### src/rtl/uart_tx_feeder_pkg.sv
// rtl/uart_tx_feeder_pkg.sv - shared FSM encoding and default sizes for the UART transmit feeder
package uart_tx_feeder_pkg;

  typedef enum logic {
    ST_IDLE = 1'b0,
    ST_SEND = 1'b1
  } feeder_state_t;

  localparam int DEF_DATA_W     = 8;
  localparam int DEF_DEPTH_LOG2 = 4;

endpackage

### src/rtl/uart_tx_feeder_sync_fifo.sv
// rtl/uart_tx_feeder_sync_fifo.sv - single-clock FIFO with registered level and level-decoded flags
module sync_fifo
  import uart_tx_feeder_pkg::*;
#(
  parameter int DATA_W     = DEF_DATA_W,
  parameter int DEPTH_LOG2 = DEF_DEPTH_LOG2
) (
  input  logic                  clk,
  input  logic                  rst,
  input  logic                  push,
  input  logic [DATA_W-1:0]     push_data,
  input  logic                  pop,
  output logic [DATA_W-1:0]     pop_data,
  output logic [DEPTH_LOG2:0]   level,
  output logic                  full,
  output logic                  empty
);

  localparam logic [DEPTH_LOG2:0]   DEPTH_V   = (DEPTH_LOG2+1)'(2**DEPTH_LOG2);
  localparam logic [DEPTH_LOG2:0]   LEVEL_ONE = (DEPTH_LOG2+1)'(1);
  localparam logic [DEPTH_LOG2-1:0] PTR_ONE   = DEPTH_LOG2'(1);

  logic [DATA_W-1:0]     mem [2**DEPTH_LOG2];
  logic [DEPTH_LOG2-1:0] wr_ptr;
  logic [DEPTH_LOG2-1:0] rd_ptr;
  logic                  do_push;
  logic                  do_pop;

  assign full     = (level == DEPTH_V);
  assign empty    = (level == '0);
  // A full FIFO refuses writes even when a pop lands in the same cycle.
  assign do_push  = push & ~full;
  assign do_pop   = pop & ~empty;
  assign pop_data = mem[rd_ptr];

  always_ff @(posedge clk) begin
    if (do_push) begin
      mem[wr_ptr] <= push_data;
    end
  end

  always_ff @(posedge clk or posedge rst) begin
    if (rst) begin
      wr_ptr <= '0;
      rd_ptr <= '0;
      level  <= '0;
    end else begin
      if (do_push) wr_ptr <= wr_ptr + PTR_ONE;
      if (do_pop)  rd_ptr <= rd_ptr + PTR_ONE;
      case ({do_push, do_pop})
        2'b10:   level <= level + LEVEL_ONE;
        2'b01:   level <= level - LEVEL_ONE;
        default: level <= level;
      endcase
    end
  end

endmodule

### src/rtl/uart_tx_feeder.sv
// rtl/uart_tx_feeder.sv - buffers system writes and feeds frames to the UART transmit control stage
module uart_tx_feeder
  import uart_tx_feeder_pkg::*;
#(
  parameter int DATA_W     = DEF_DATA_W,
  parameter int DEPTH_LOG2 = DEF_DEPTH_LOG2
) (
  input  logic                clk,
  input  logic                rst,
  input  logic                wr_en,
  input  logic [DATA_W-1:0]   wr_data,
  output logic                full,
  output logic                empty,
  output logic [DEPTH_LOG2:0] level,
  output logic                overflow,
  input  logic                clr_overflow,
  input  logic                tx_done_sig,
  output logic                tx_en_sig,
  output logic [DATA_W-1:0]   tx_data,
  output logic                busy
);

  feeder_state_t     state;
  feeder_state_t     state_nxt;
  logic              pop;
  logic [DATA_W-1:0] head_data;

  sync_fifo #(
    .DATA_W     (DATA_W),
    .DEPTH_LOG2 (DEPTH_LOG2)
  ) u_fifo (
    .clk       (clk),
    .rst       (rst),
    .push      (wr_en),
    .push_data (wr_data),
    .pop       (pop),
    .pop_data  (head_data),
    .level     (level),
    .full      (full),
    .empty     (empty)
  );

  always_comb begin
    state_nxt = state;
    pop       = 1'b0;
    case (state)
      ST_IDLE: begin
        if (!empty) begin
          pop       = 1'b1;
          state_nxt = ST_SEND;
        end
      end
      ST_SEND: begin
        // A word written during the done cycle is not visible yet; restart from IDLE.
        if (tx_done_sig) begin
          if (!empty) pop = 1'b1;
          else        state_nxt = ST_IDLE;
        end
      end
      default: state_nxt = ST_IDLE;
    endcase
  end

  always_ff @(posedge clk or posedge rst) begin
    if (rst) begin
      state    <= ST_IDLE;
      tx_data  <= '0;
      overflow <= 1'b0;
    end else begin
      state <= state_nxt;
      if (pop) tx_data <= head_data;
      if (clr_overflow)       overflow <= 1'b0;
      else if (wr_en && full) overflow <= 1'b1;
    end
  end

  assign tx_en_sig = (state == ST_SEND);
  assign busy      = tx_en_sig | ~empty;

endmodule

### config.mk
export PLATFORM = ihp-sg13g2
export DESIGN_NAME = uart_tx_feeder
export DESIGN_NICKNAME = d
export VERILOG_FILES = /design/src/rtl/uart_tx_feeder_pkg.sv /design/src/rtl/uart_tx_feeder_sync_fifo.sv /design/src/rtl/uart_tx_feeder.sv
export SDC_FILE = /design/constraint.sdc
export NUM_CORES = 1
export LEC_CHECK = 0
export BUFFER_PORTS_ARGS = -buffer_cell sg13g2_buf_2
export CORE_MARGIN = 35
export CORE_UTILIZATION = 50
export DETAILED_ROUTE_END_ITERATION = 10
export HOLD_SLACK_MARGIN = 0.06
export PLACE_DENSITY = 0.78
export SYNTH_ARGS = -nofsm -noshare
export SYNTH_HDL_FRONTEND = slang
export SYNTH_SLANG_ARGS = --single-unit
export TNS_END_PERCENT = 20
### constraint.sdc
create_clock -name clk -period 1.5 [get_ports clk]
set_input_delay 0.15 -clock clk [delete_from_list [all_inputs] [get_ports clk]]
set_output_delay 0.15 -clock clk [all_outputs]
set_load 0.1 [all_outputs]
==> results of run 1 <==
[sequential cells by signal, summed over array words and instances, names as in the netlist]
name,cells
u_fifo.wr_ptr,4
u_fifo.rd_ptr,4
tx_data,8
tx_en_sig,1
u_fifo.mem,128
u_fifo.level,5
overflow,1
[final cells by class]
type / instances / area (um2) / area share, %
clock buffer: 49 / 1500 / 9.62
clock inverter: 9 / 49.0 / 0.313
inverter: 11 / 59.9 / 0.383
multi-input combinational: 267 / 4880 / 31.2
sequential: 151 / 7400 / 47.3
tie: 128 / 929 / 5.94
timing repair buffer: 88 / 815 / 5.21
[metrics by stage]
| step | setup WS [ps] | hold slack [ps] | utilization (%) |
|---|---|---|---|
| 2_1_floorplan | -355 | 206 | - |
| 4_1_cts | 7.77 | 61.6 | 62.7 |
| 6_report | 12.2 | 73.7 | 62.8 |
| 3_5_place_dp | -33.0 | 279 | 55.9 |
| 5_1_grt | -39.2 | 74.1 | 62.8 |
| 3_3_place_gp | 14.7 | 270 | 55.9 |
[worst max-delay path, delay by kind of cell, from the launching register on]
family          cells  cell delay, ps
flops               1             230
simple gates        2             720
mux                 1             260
compound gates      1             160
[cells in the mapped netlist, types with 3 or more instances]
cell | instances | area, um2
dfrbpq_1 | 151 | 7400
mux2_1 | 144 | 2610
mux4_1 | 35 | 1330
buf_1 | 33 | 240
buf_4 | 16 | 232
nand3_1 | 15 | 136
inv_1 | 11 | 59.9
nor2_1 | 9 | 65.3
o21ai_1 | 7 | 63.5
xnor2_1 | 7 | 102
a22oi_1 | 6 | 65.1
a21oi_1 | 5 | 45.4
buf_2 | 5 | 45.4
buf_8 | 5 | 118
nand2_1 | 5 | 36.3
nor2b_1 | 5 | 45.4
nor3_1 | 4 | 36.3
a221oi_1 | 3 | 43.5
and4_1 | 3 | 43.5
xor2_1 | 3 | 43.5
[cells by family (layout without fill, tap and decap cells)]
kind of cell,after synthesis,after routing,synth area share (%)
and+or+nand+nor,54,54,3.99
other,1,128,0.0560
xor gates and xnor gates,10,10,1.12
muxes,179,179,30.4
buffers and inverters,70,157,5.36
DFF,151,151,57.1
AOI/OAI and AO/OA,24,24,1.99
[routing by layer]
metal   global-route usage, %  share of wire [%]  up-vias
Metal1                      -                  -     2211
Metal2                   13.3                 54     1994
Metal3                   8.93                 45       47
Metal4                      0                1.3        0
Metal5                      0                  0        -
[timing repair]
item,in CTS,in global routing
hold buffers,7,0
pin swaps,1,2
setup buffers,0,1
hold endpoints to repair,10,0
gates resized for setup,5,2
setup endpoints to repair,5,52
[path summary, 6_finish.rpt]
check                                 start               end  slack, ps
min in group clk                tx_done_sig         tx_en_sig        120
min                                     rst        tx_data[1]         70
max reg2reg                 u_fifo.level[1]  u_fifo.mem[1][3]         10
min reg2reg                u_fifo.rd_ptr[3]  u_fifo.rd_ptr[3]        300
max                         u_fifo.level[1]  u_fifo.mem[1][3]         10
max in group asynchronous               rst  u_fifo.wr_ptr[3]       1100
[power groups by stage]
stage / Combinational, mW / Sequential, mW / Clock [mW]
2_1_floorplan: 3.54 / 9.08 / 0
3_3_place_gp: 4.63 / 8.85 / 0
3_5_place_dp: 4.71 / 8.93 / 0
4_1_cts: 4.78 / 8.89 / 4.59
5_1_grt: 5.08 / 9.03 / 4.77
6_report: 4.78 / 8.88 / 4.55
[layout by cell type, fill, tap and decap left out, types with 2 or more instances in the layout]
cell	netlist	routed
nor2_1	9	8
and3_1	2	2
nand3_1	15	15
o21ai_1	7	7
nand4_1	2	2
dlygate4sd3_1	0	7
nand3b_1	2	2
nor3_1	4	4
tiehi	1	128
xor2_1	3	3
buf_4	16	4
a22oi_1	6	6
nor2b_1	5	4
inv_1	11	20
dfrbpq_2	0	4
a21oi_1	5	5
nand2b_1	2	2
buf_8	5	34
mux4_1	35	35
and2_1	2	2
buf_16	0	16
dfrbpq_1	151	147
and4_2	0	2
buf_1	33	39
a21o_1	2	2
a221oi_1	3	3
buf_2	5	37
mux2_1	144	144
nand2_1	5	5
xnor2_1	7	7
==> key figures, run 1 <==
Worst setup path
  • CP endpoint kind: flop
  • Critical Path AT: 1740 ps
  • Worst-path fanout max: 8
  • Critical Path RT: 1750 ps
  • CP Launch Type: flop
  • Critical path, cell by cell: nor4_2 > a21oi_2 > nand3_1 > mux2_1
  • Reg2reg path depth: 4
  • Crit Path Category: flop to flop
  • Worst path slowest cell: nand3_1
  • CP peak stage delay: 650 ps

Floorplanning
  • Chip height: 231 um
  • Cell Rows: 41
  • Core ar.: 0.0249 mm2
  • Starting density of the core: 52.0%
  • Tap cells: 0
  • Die W: 231 um
  • Die ar.: 0.0534 mm2
  • Ports: 31

Pwr
  • Total power: 18.2 mW
  • Sw Ratio: 23.4%
  • P_sw: 4.25 mW
  • Sequential power share: 48.7%
  • Leak pwr: 703 nW
  • P_int: 14.0 mW
  • Clk pwr share: 25.0%
  • Combinational share of power: 26.2%
  • PD cells: 1160 mW/mm2
  • Maximum VDD drop: 7900 uV

Yosys
  • Mapped Area: 0.0130 mm2
  • #FFs+latches synth: 151
  • Post-synth cell types: 31
  • Primary FF master, synth: dfrbpq_1
  • Post-Synthesis Cells: 489
  • Ys Warns: 1
  • Avg Cell Area, Syn: 26.5 um2
  • Sequential fraction of the synthesis area: 57.1%

Place
  • Placed cells: 637
  • PortBufs: 30
  • GPL Wtd Cong: 0.499
  • Area post-placement: 0.0139 mm2
  • HPWL after detailed placement: 15900 um

Global route
  • Initial antenna violation count: 0
  • Total grt overflow: 0
  • Largest net degree at the start of global routing: 17
  • Total track usage: 5.44%
  • First-pass GRT wire length: 33800 um
  • Vias in the first global route: 4730

Routing
  • Wirelength per Cell: 31.0 um
  • ANT nets after route: 0
  • Via density per instance: 6.05
  • DRT iter0 DRCs: 212
  • Drt total wl: 21800 um
  • Metal3 wire len: 9720 um
  • Metal4 wire len: 294 um
  • Drt drc: 0
  • Vias: 4252
  • Metal2 WL: 11800 um
  • DR pass1 iterations: 4

Timing
  • Setup TNS: 0 ps
  • Pins Over Slew Limit: 0
  • Layout Skew: 6.03 ps
  • Setup violations, final: 0
  • Max-fanout violation count: 1
  • Worst-Margin Slew: 732 ps
  • Fmax: 672 MHz
  • Final worst path period need: 1490 ps
  • Tcrit/Tclk final: 99.2%
  • RSZ-0062 raised after global routing: true
  • Max transition margin: 70.8%
  • Final hold violation count: 0

Layout
  • # diodes: 0
  • P&R area growth vs syn: 20.6%
  • Fill cells: 1144
  • Fraction of layout cells with a size suffix above 1: 14.4%
  • Final Net Count: 709
  • Fin cells: 703
  • Post-route cell area: 0.0156 mm2

Clock tree
  • CTS Buffer Depth: 3
  • Skew-Pair Late Insertion Delay: 370 ps
  • Clock Sinks: 151
  • CTS tree: done
  • Total CTS buffers: 49
  • Reg clk slew, reported paths: 30 ps
  • Clock root buffer: buf_8
  • H-tree levels: 5

Status
  • Failing checks: fanout limit
  • Status: finished, violations left

Worst hold path
  • Worst Hold Class: input pin to asynchronous set/reset pin

Run
  • Maximum capacitance violations: 0
(Power assumes the default switching activity.)
==> run 2: changes to the inputs <==
Settings changed: PLACE_DENSITY 0.78 to 0.77.
==> run 2 against run 1 <==
  * The run still ends with fanout limit unresolved
  * Die area stayed put
  * Critical endpoint is now busy
  * Sequential power rose by 0.5%
  * First-iteration DRC count fell by 13%
  * Total power decreased by 0.10%
  * Combinational power is 1% lower
  * Sequential cell count unchanged
  * Fmax rose by 3.7%
  * Register-to-register slack improved by 110 ps
  * Count of clock-buffer cells in the layout is the same
  * Worst hold slack improved by 39 ps
  * Non-clock buffer count grew 8
==> key figures, run 2 (same netlist as run 1, synthesis figures left out) <==
Floorplanning
  • Die W: 231 um (unchanged)
  • Tap cells: 0 (unchanged)
  • Ports: 31 (unchanged)
  • Core ar.: 0.0249 mm2 (unchanged)
  • Cell Rows: 41 (unchanged)
  • Chip height: 231 um (unchanged)
  • Starting density of the core: 52.0% (unchanged)
  • Die ar.: 0.0534 mm2 (unchanged)

Layout
  • Largest regs: u_fifo.mem: 128 flops, tx_data: 8 flops, u_fifo.level: 5 flops (unchanged)
  • Fraction of layout cells with a size suffix above 1: 14.8% (was 14.4%)
  • Biggest register: u_fifo.mem (unchanged)
  • # diodes: 0 (unchanged)
  • P&R area growth vs syn: 21.8% (was 20.6%)
  • Largest register FFs: 128 (unchanged)
  • Final Net Count: 717 (was 709)
  • Fill cells: 1111 (was 1144)
  • Most common cell after layout, fill and taps aside: dfrbpq_1 (unchanged)
  • Most frequent cells in the layout: dfrbpq_1, mux2_1, tiehi (unchanged)
  • Area of the multi-input gates: 0.00487 mm2 (was 0.00488 mm2)
  • FF+latch area: 0.00740 mm2 (unchanged)
  • Fin util: 63.4% (was 62.8%)
  • Post-route cell area: 0.0158 mm2 (was 0.0156 mm2)

Status
  • Failing checks: fanout limit (unchanged)
  • Status: finished, violations left (unchanged)

Routing
  • Vias: 4199 (was 4252)
  • Drt drc: 0 (unchanged)
  • Wirelength per Cell: 31.4 um (was 31.0 um)
  • Via density per instance: 5.91 (was 6.05)
  • Metal4 wire len: 157 um (was 294 um)
  • DRT iter0 DRCs: 184 (was 212)
  • ANT nets after route: 0 (unchanged)
  • DR pass1 iterations: 4 (unchanged)
  • Drt total wl: 22400 um (was 21800 um)
  • Metal3 wire len: 9950 um (was 9720 um)
  • Metal2 WL: 12200 um (was 11800 um)

Global route
  • Total track usage: 5.59% (was 5.44%)
  • Initial antenna violation count: 0 (unchanged)
  • Total grt overflow: 0 (unchanged)
  • Largest net degree at the start of global routing: 17 (unchanged)
  • First-pass GRT wire length: 34400 um (was 33800 um)
  • Vias in the first global route: 4696 (was 4730)

Timing
  • Worst-Margin Slew: 614 ps (was 732 ps)
  • Final worst path period need: 1430 ps (was 1490 ps)
  • Pins Over Slew Limit: 0 (unchanged)
  • Max transition margin: 75.5% (was 70.8%)
  • Tcrit/Tclk final: 95.6% (was 99.2%)
  • Hold_ws: 113 ps (was 73.7 ps)
  • Layout Skew: 20.5 ps (was 6.03 ps)
  • RSZ-0062 raised after global routing: true (unchanged)
  • Final hold violation count: 0 (unchanged)
  • Setup violations, final: 0 (unchanged)
  • Max-fanout violation count: 1 (unchanged)
  • Fmax: 697 MHz (was 672 MHz)

Place
  • GPL Wtd Cong: 0.494 (was 0.499)
  • Area post-placement: 0.0140 mm2 (was 0.0139 mm2)
  • HPWL after detailed placement: 16500 um (was 15900 um)
  • PortBufs: 30 (unchanged)

Worst setup path
  • CP endpoint kind: output port (was flop)
  • Critical Path RT: 1350 ps (was 1750 ps)
  • Crit Path Category: flop to output port (was flop to flop)
  • Worst-path fanout max: 8 (unchanged)
  • CP Launch Type: flop (unchanged)
  • Critical Path AT: 1280 ps (was 1740 ps)

Run
  • Maximum capacitance violations: 0 (unchanged)

Clock tree
  • CTS tree: done (unchanged)
  • Clock Sinks: 151 (unchanged)
  • Clock root buffer: buf_8 (unchanged)
  • Skew-Pair Late Insertion Delay: 380 ps (was 370 ps)
  • H-tree levels: 5 (unchanged)
  • Total CTS buffers: 49 (unchanged)
  • CTS Buffer Depth: 3 (unchanged)
  • Reg clk slew, reported paths: 20 ps (was 30 ps)

Pwr
  • Total power: 18.2 mW (about the same)
  • Maximum VDD drop: 9230 uV (was 7900 uV)
  • PD cells: 1150 mW/mm2 (was 1160 mW/mm2)
  • Leak pwr: 702 nW (was 703 nW)

Worst hold path
  • Worst Hold Class: input pin to flop (was input pin to asynchronous set/reset pin)
run 2: changes by cell type in the layout (fill, tap and decap cells not counted), sizes merged:
cell,before,now
buf,130,136
dlygate4sd3,7,9
run 2: through the flow:
stage,worst slack [ps],instances,setup TNS [ps]
2_1_floorplan,-355,616,-714
3_5_place_dp,-19.7,643,-84.8
3_3_place_gp,64.7,643,0
6_report,65.9,711,0
4_1_cts,6.40,710,0
5_1_grt,-37.5,711,-52.9
run 2: power breakdown:
group          total [mW]  switching (mW)  internal (mW)
combinational        4.72            2.03           2.69
sequential           8.92           0.813           8.11
clock                4.55            1.37           3.18
total                18.2            4.21           14.0
run 2: path summary, 6_finish.rpt:
kind / from / slack (ps) / end / cells after the start
max: u_fifo.level[0] / 70 / busy / 5
min: tx_done_sig / 110 / tx_en_sig / 3
max reg2reg: u_fifo.level[1] / 120 / u_fifo.mem[2][3] / 5
min reg2reg: u_fifo.rd_ptr[3] / 290 / u_fifo.rd_ptr[3] / 1
max in group asynchronous: rst / 1000 / u_fifo.level[1] / 3
min in group asynchronous: rst / 190 / u_fifo.rd_ptr[0] / 2
run 2: layout make-up:
class	count	share of cell area (%)
sequential	151	46.9
timing repair buffer	96	6.19
inverter	11	0.379
multi-input combinational	267	30.8
clock buffer	49	9.52
clock inverter	9	0.310
tie	128	5.88
run 2: critical path, stage by stage (launching register included):
cell and delay [ps]:
dfrbpq_2 180, buf_2 120, or4_1 270, nor2_2 110, nand2b_1 70, buf_4 150
run 2: layer usage:
metal   vias up  global-route usage [%]  share of wire [%]
Metal1     2244                       -                  -
Metal2     1909                    13.5                 55
Metal3       44                    9.25                 45
Metal4        2                       0               0.70
Metal5        -                       0              0.040
run 2: timing repair:
action | 4_1_cts | 5_1_grt
setup buffers | 0 | 1
pin swaps | 1 | 1
hold buffers | 9 | 0
endpoints found under the hold margin | 20 | 0
endpoints found under the setup margin | 6 | 12
gates resized for setup | 3 | 4
gates cloned | 0 | 0
==> run 3: changes to the inputs <==
Settings changed: CORE_ASPECT_RATIO set to 2.
==> run 3 against run 2 <==
  * Fmax shrank 0.91%
  * The run still ends with fanout limit unresolved
  * Clock power is essentially flat
  * Highest routed layer unchanged
  * Global-route usage is essentially flat
  * Core utilization shrank 1.0 points
  * Count of clock-buffer cells in the layout is the same
  * Non-clock buffer count grew 1
  * Via count grew 4.0%
  * Cell count grew 0.14%
  * Worst hold slack lost 20 ps
  * Sequential share of layout area shrank 0.070 points
==> key figures, run 3 (same netlist as run 1, synthesis figures left out) <==
Timing
  • Final worst path period need: 1450 ps (was 1430 ps)
  • Max-fanout violation count: 1 (unchanged)
  • Layout Skew: 8.62 ps (was 20.5 ps)
  • RSZ-0062 raised after global routing: false (was true)
  • Pins Over Slew Limit: 0 (unchanged)
  • Final worst setup slack: 52.7 ps (was 65.9 ps)
  • Max transition margin: 73.9% (was 75.5%)
  • Setup violations, final: 0 (unchanged)
  • Worst-Margin Slew: 655 ps (was 614 ps)
  • Tcrit/Tclk final: 96.5% (was 95.6%)
  • Fmax: 691 MHz (was 697 MHz)
  • Final hold violation count: 0 (unchanged)
  • Hold_ws: 92.5 ps (was 113 ps)

Worst setup path
  • Crit Path Category: flop to flop (was flop to output port)
  • Buf/Inv on CP: 0 (was 2)
  • Worst path slowest cell: nand3_1 (was or4_1)
  • Critical Path AT: 1690 ps (was 1280 ps)
  • CP peak stage delay: 590 ps (was 270 ps)
  • Worst-path fanout max: 8 (unchanged)
  • Family with the most delay on the worst path: simple AND/OR/NAND/NOR gates (unchanged)
  • CP Launch Type: flop (unchanged)
  • Critical Path RT: 1740 ps (was 1350 ps)
  • Critical path, cell by cell: nor4_2 > a21oi_2 > nand3_1 > mux2_1 (was buf_2 > or4_1 > nor2_2 > nand2b_1 > buf_4)
  • CP endpoint kind: flop (was output port)

Layout
  • Biggest register: u_fifo.mem (unchanged)
  • Largest regs: u_fifo.mem: 128 flops, tx_data: 8 flops, u_fifo.level: 5 flops (unchanged)
  • Post-route cell area: 0.0158 mm2 (about the same)
  • Fin util: 62.3% (was 63.4%)
  • Largest register FFs: 128 (unchanged)
  • P&R area growth vs syn: 22.0% (was 21.8%)
  • Most common cell after layout, fill and taps aside: dfrbpq_1 (unchanged)
  • Final Net Count: 718 (was 717)
  • Most frequent cells in the layout: dfrbpq_1, mux2_1, tiehi (unchanged)
  • # diodes: 0 (unchanged)
  • Fin cells: 712 (was 711)
  • Fraction of layout cells with a size suffix above 1: 14.9% (was 14.8%)

Pwr
  • P_sw: 4.25 mW (was 4.21 mW)
  • Clk pwr share: 24.9% (was 25.0%)
  • P_int: 14.0 mW (about the same)
  • Sequential power share: 49.0% (was 49.1%)
  • Maximum VDD drop: 32100 uV (was 9230 uV)
  • Sw Ratio: 23.3% (was 23.2%)
  • PD cells: 1150 mW/mm2 (about the same)
  • Leak pwr: 727 nW (was 702 nW)
  • Combinational share of power: 26.1% (was 25.9%)

Routing
  • DRT iter0 DRCs: 175 (was 184)
  • DR pass1 iterations: 4 (unchanged)
  • Wirelength per Cell: 31.5 um (was 31.4 um)
  • Drt drc: 0 (unchanged)
  • Vias: 4367 (was 4199)
  • Drt total wl: 22400 um (about the same)
  • Via density per instance: 6.13 (was 5.91)
  • ANT nets after route: 0 (unchanged)

Global route
  • Total grt overflow: 0 (unchanged)
  • Total track usage: 5.55% (was 5.59%)
  • Initial antenna violation count: 0 (unchanged)
  • First-pass GRT wire length: 34300 um (was 34400 um)
  • Vias in the first global route: 4644 (was 4696)
  • Largest net degree at the start of global routing: 17 (unchanged)

Floorplanning
  • Core ar.: 0.0254 mm2 (was 0.0249 mm2)
  • Ports: 31 (unchanged)
  • Starting density of the core: 51.1% (was 52.0%)
  • Die ar.: 0.0547 mm2 (was 0.0534 mm2)
  • Cell Rows: 59 (was 41)
  • Chip height: 298 um (was 231 um)
  • Tap cells: 0 (unchanged)
  • Die W: 184 um (was 231 um)

Place
  • Placed cells: 639 (was 643)
  • Area post-placement: 0.0140 mm2 (about the same)
  • HPWL after detailed placement: 16800 um (was 16500 um)
  • PortBufs: 30 (unchanged)
  • GPL Wtd Cong: 0.496 (was 0.494)
  • Setup Slack @ Placement: -1.69 ps (was -19.7 ps)

Clock tree
  • Clock Sinks: 151 (unchanged)
  • Clock root buffer: buf_8 (unchanged)
  • Reg clk slew, reported paths: 20 ps (about the same)
  • H-tree levels: 5 (unchanged)
  • CTS tree: done (unchanged)
  • Skew-Pair Late Insertion Delay: 370 ps (was 380 ps)
  • CTS Buffer Depth: 3 (unchanged)
  • Total CTS buffers: 49 (unchanged)

Worst hold path
  • Worst Hold Class: input pin to flop (unchanged)

Run
  • Maximum capacitance violations: 0 (unchanged)

Status
  • Failing checks: fanout limit (unchanged)
  • Status: finished, violations left (unchanged)
[run 3: layout make-up]
type | instances | area (um2)
clock buffers | 49 | 1500
clock inverters | 9 | 49.0
fillers | 1166 | 9550
inverters | 11 | 59.9
multi-input cells | 267 | 4870
flip-flops and latches | 151 | 7400
tie cells | 128 | 929
repair buffers | 97 | 1000
[run 3: routing by layer]
metal	vias up	track usage (%)	wire (um)	part of all wire, %
Metal5	-	0	11	0.049
Metal1	2244	-	-	-
Metal4	5	0.0634	461	2.1
Metal2	2041	15.6	13700	61
Metal3	77	7.38	8250	37
[run 3: what timing repair did]
item | CTS | global route
gates resized for setup | 3 | 2
hold buffers | 10 | 0
pin swaps | 0 | 3
endpoints found under the hold margin | 27 | 0
setup buffers | 0 | 5
setup endpoints to repair | 3 | 28
[run 3: final timing paths]
path	start	to	slack, ps	depth (start not counted)
worst max-delay path	u_fifo.level[1]	u_fifo.mem[2][3]	50	4
worst min-delay path	wr_en	u_fifo.level[0]	90	4
worst max register to register	u_fifo.level[1]	u_fifo.mem[2][3]	50	4
worst min register to register	u_fifo.rd_ptr[3]	u_fifo.rd_ptr[3]	300	1
max in group asynchronous	rst	u_fifo.level[4]	1050	3
min in group asynchronous	rst	tx_data[7]	130	2
[run 3: power groups by stage]
stage | logic (mW) | registers [mW] | clock network (mW)
2_1_floorplan | 3.54 | 9.08 | 0
5_1_grt | 5.07 | 9.10 | 4.76
3_3_place_gp | 4.57 | 8.90 | 0
6_report | 4.77 | 8.95 | 4.55
3_5_place_dp | 4.70 | 9.00 | 0
4_1_cts | 4.77 | 8.96 | 4.57
[run 3: tightest hold or removal path, stage by stage]
cell and delay (ps):
buf_2 80, nor2_1 70, nor3_1 60, xor2_1 60
[run 3: metrics by stage]
step           power, mW  TNS (ps)
4_1_cts             18.3         0
2_1_floorplan       12.6      -714
3_5_place_dp        13.7     -1.69
6_report            18.3         0
5_1_grt             18.9         0
3_3_place_gp        13.5         0
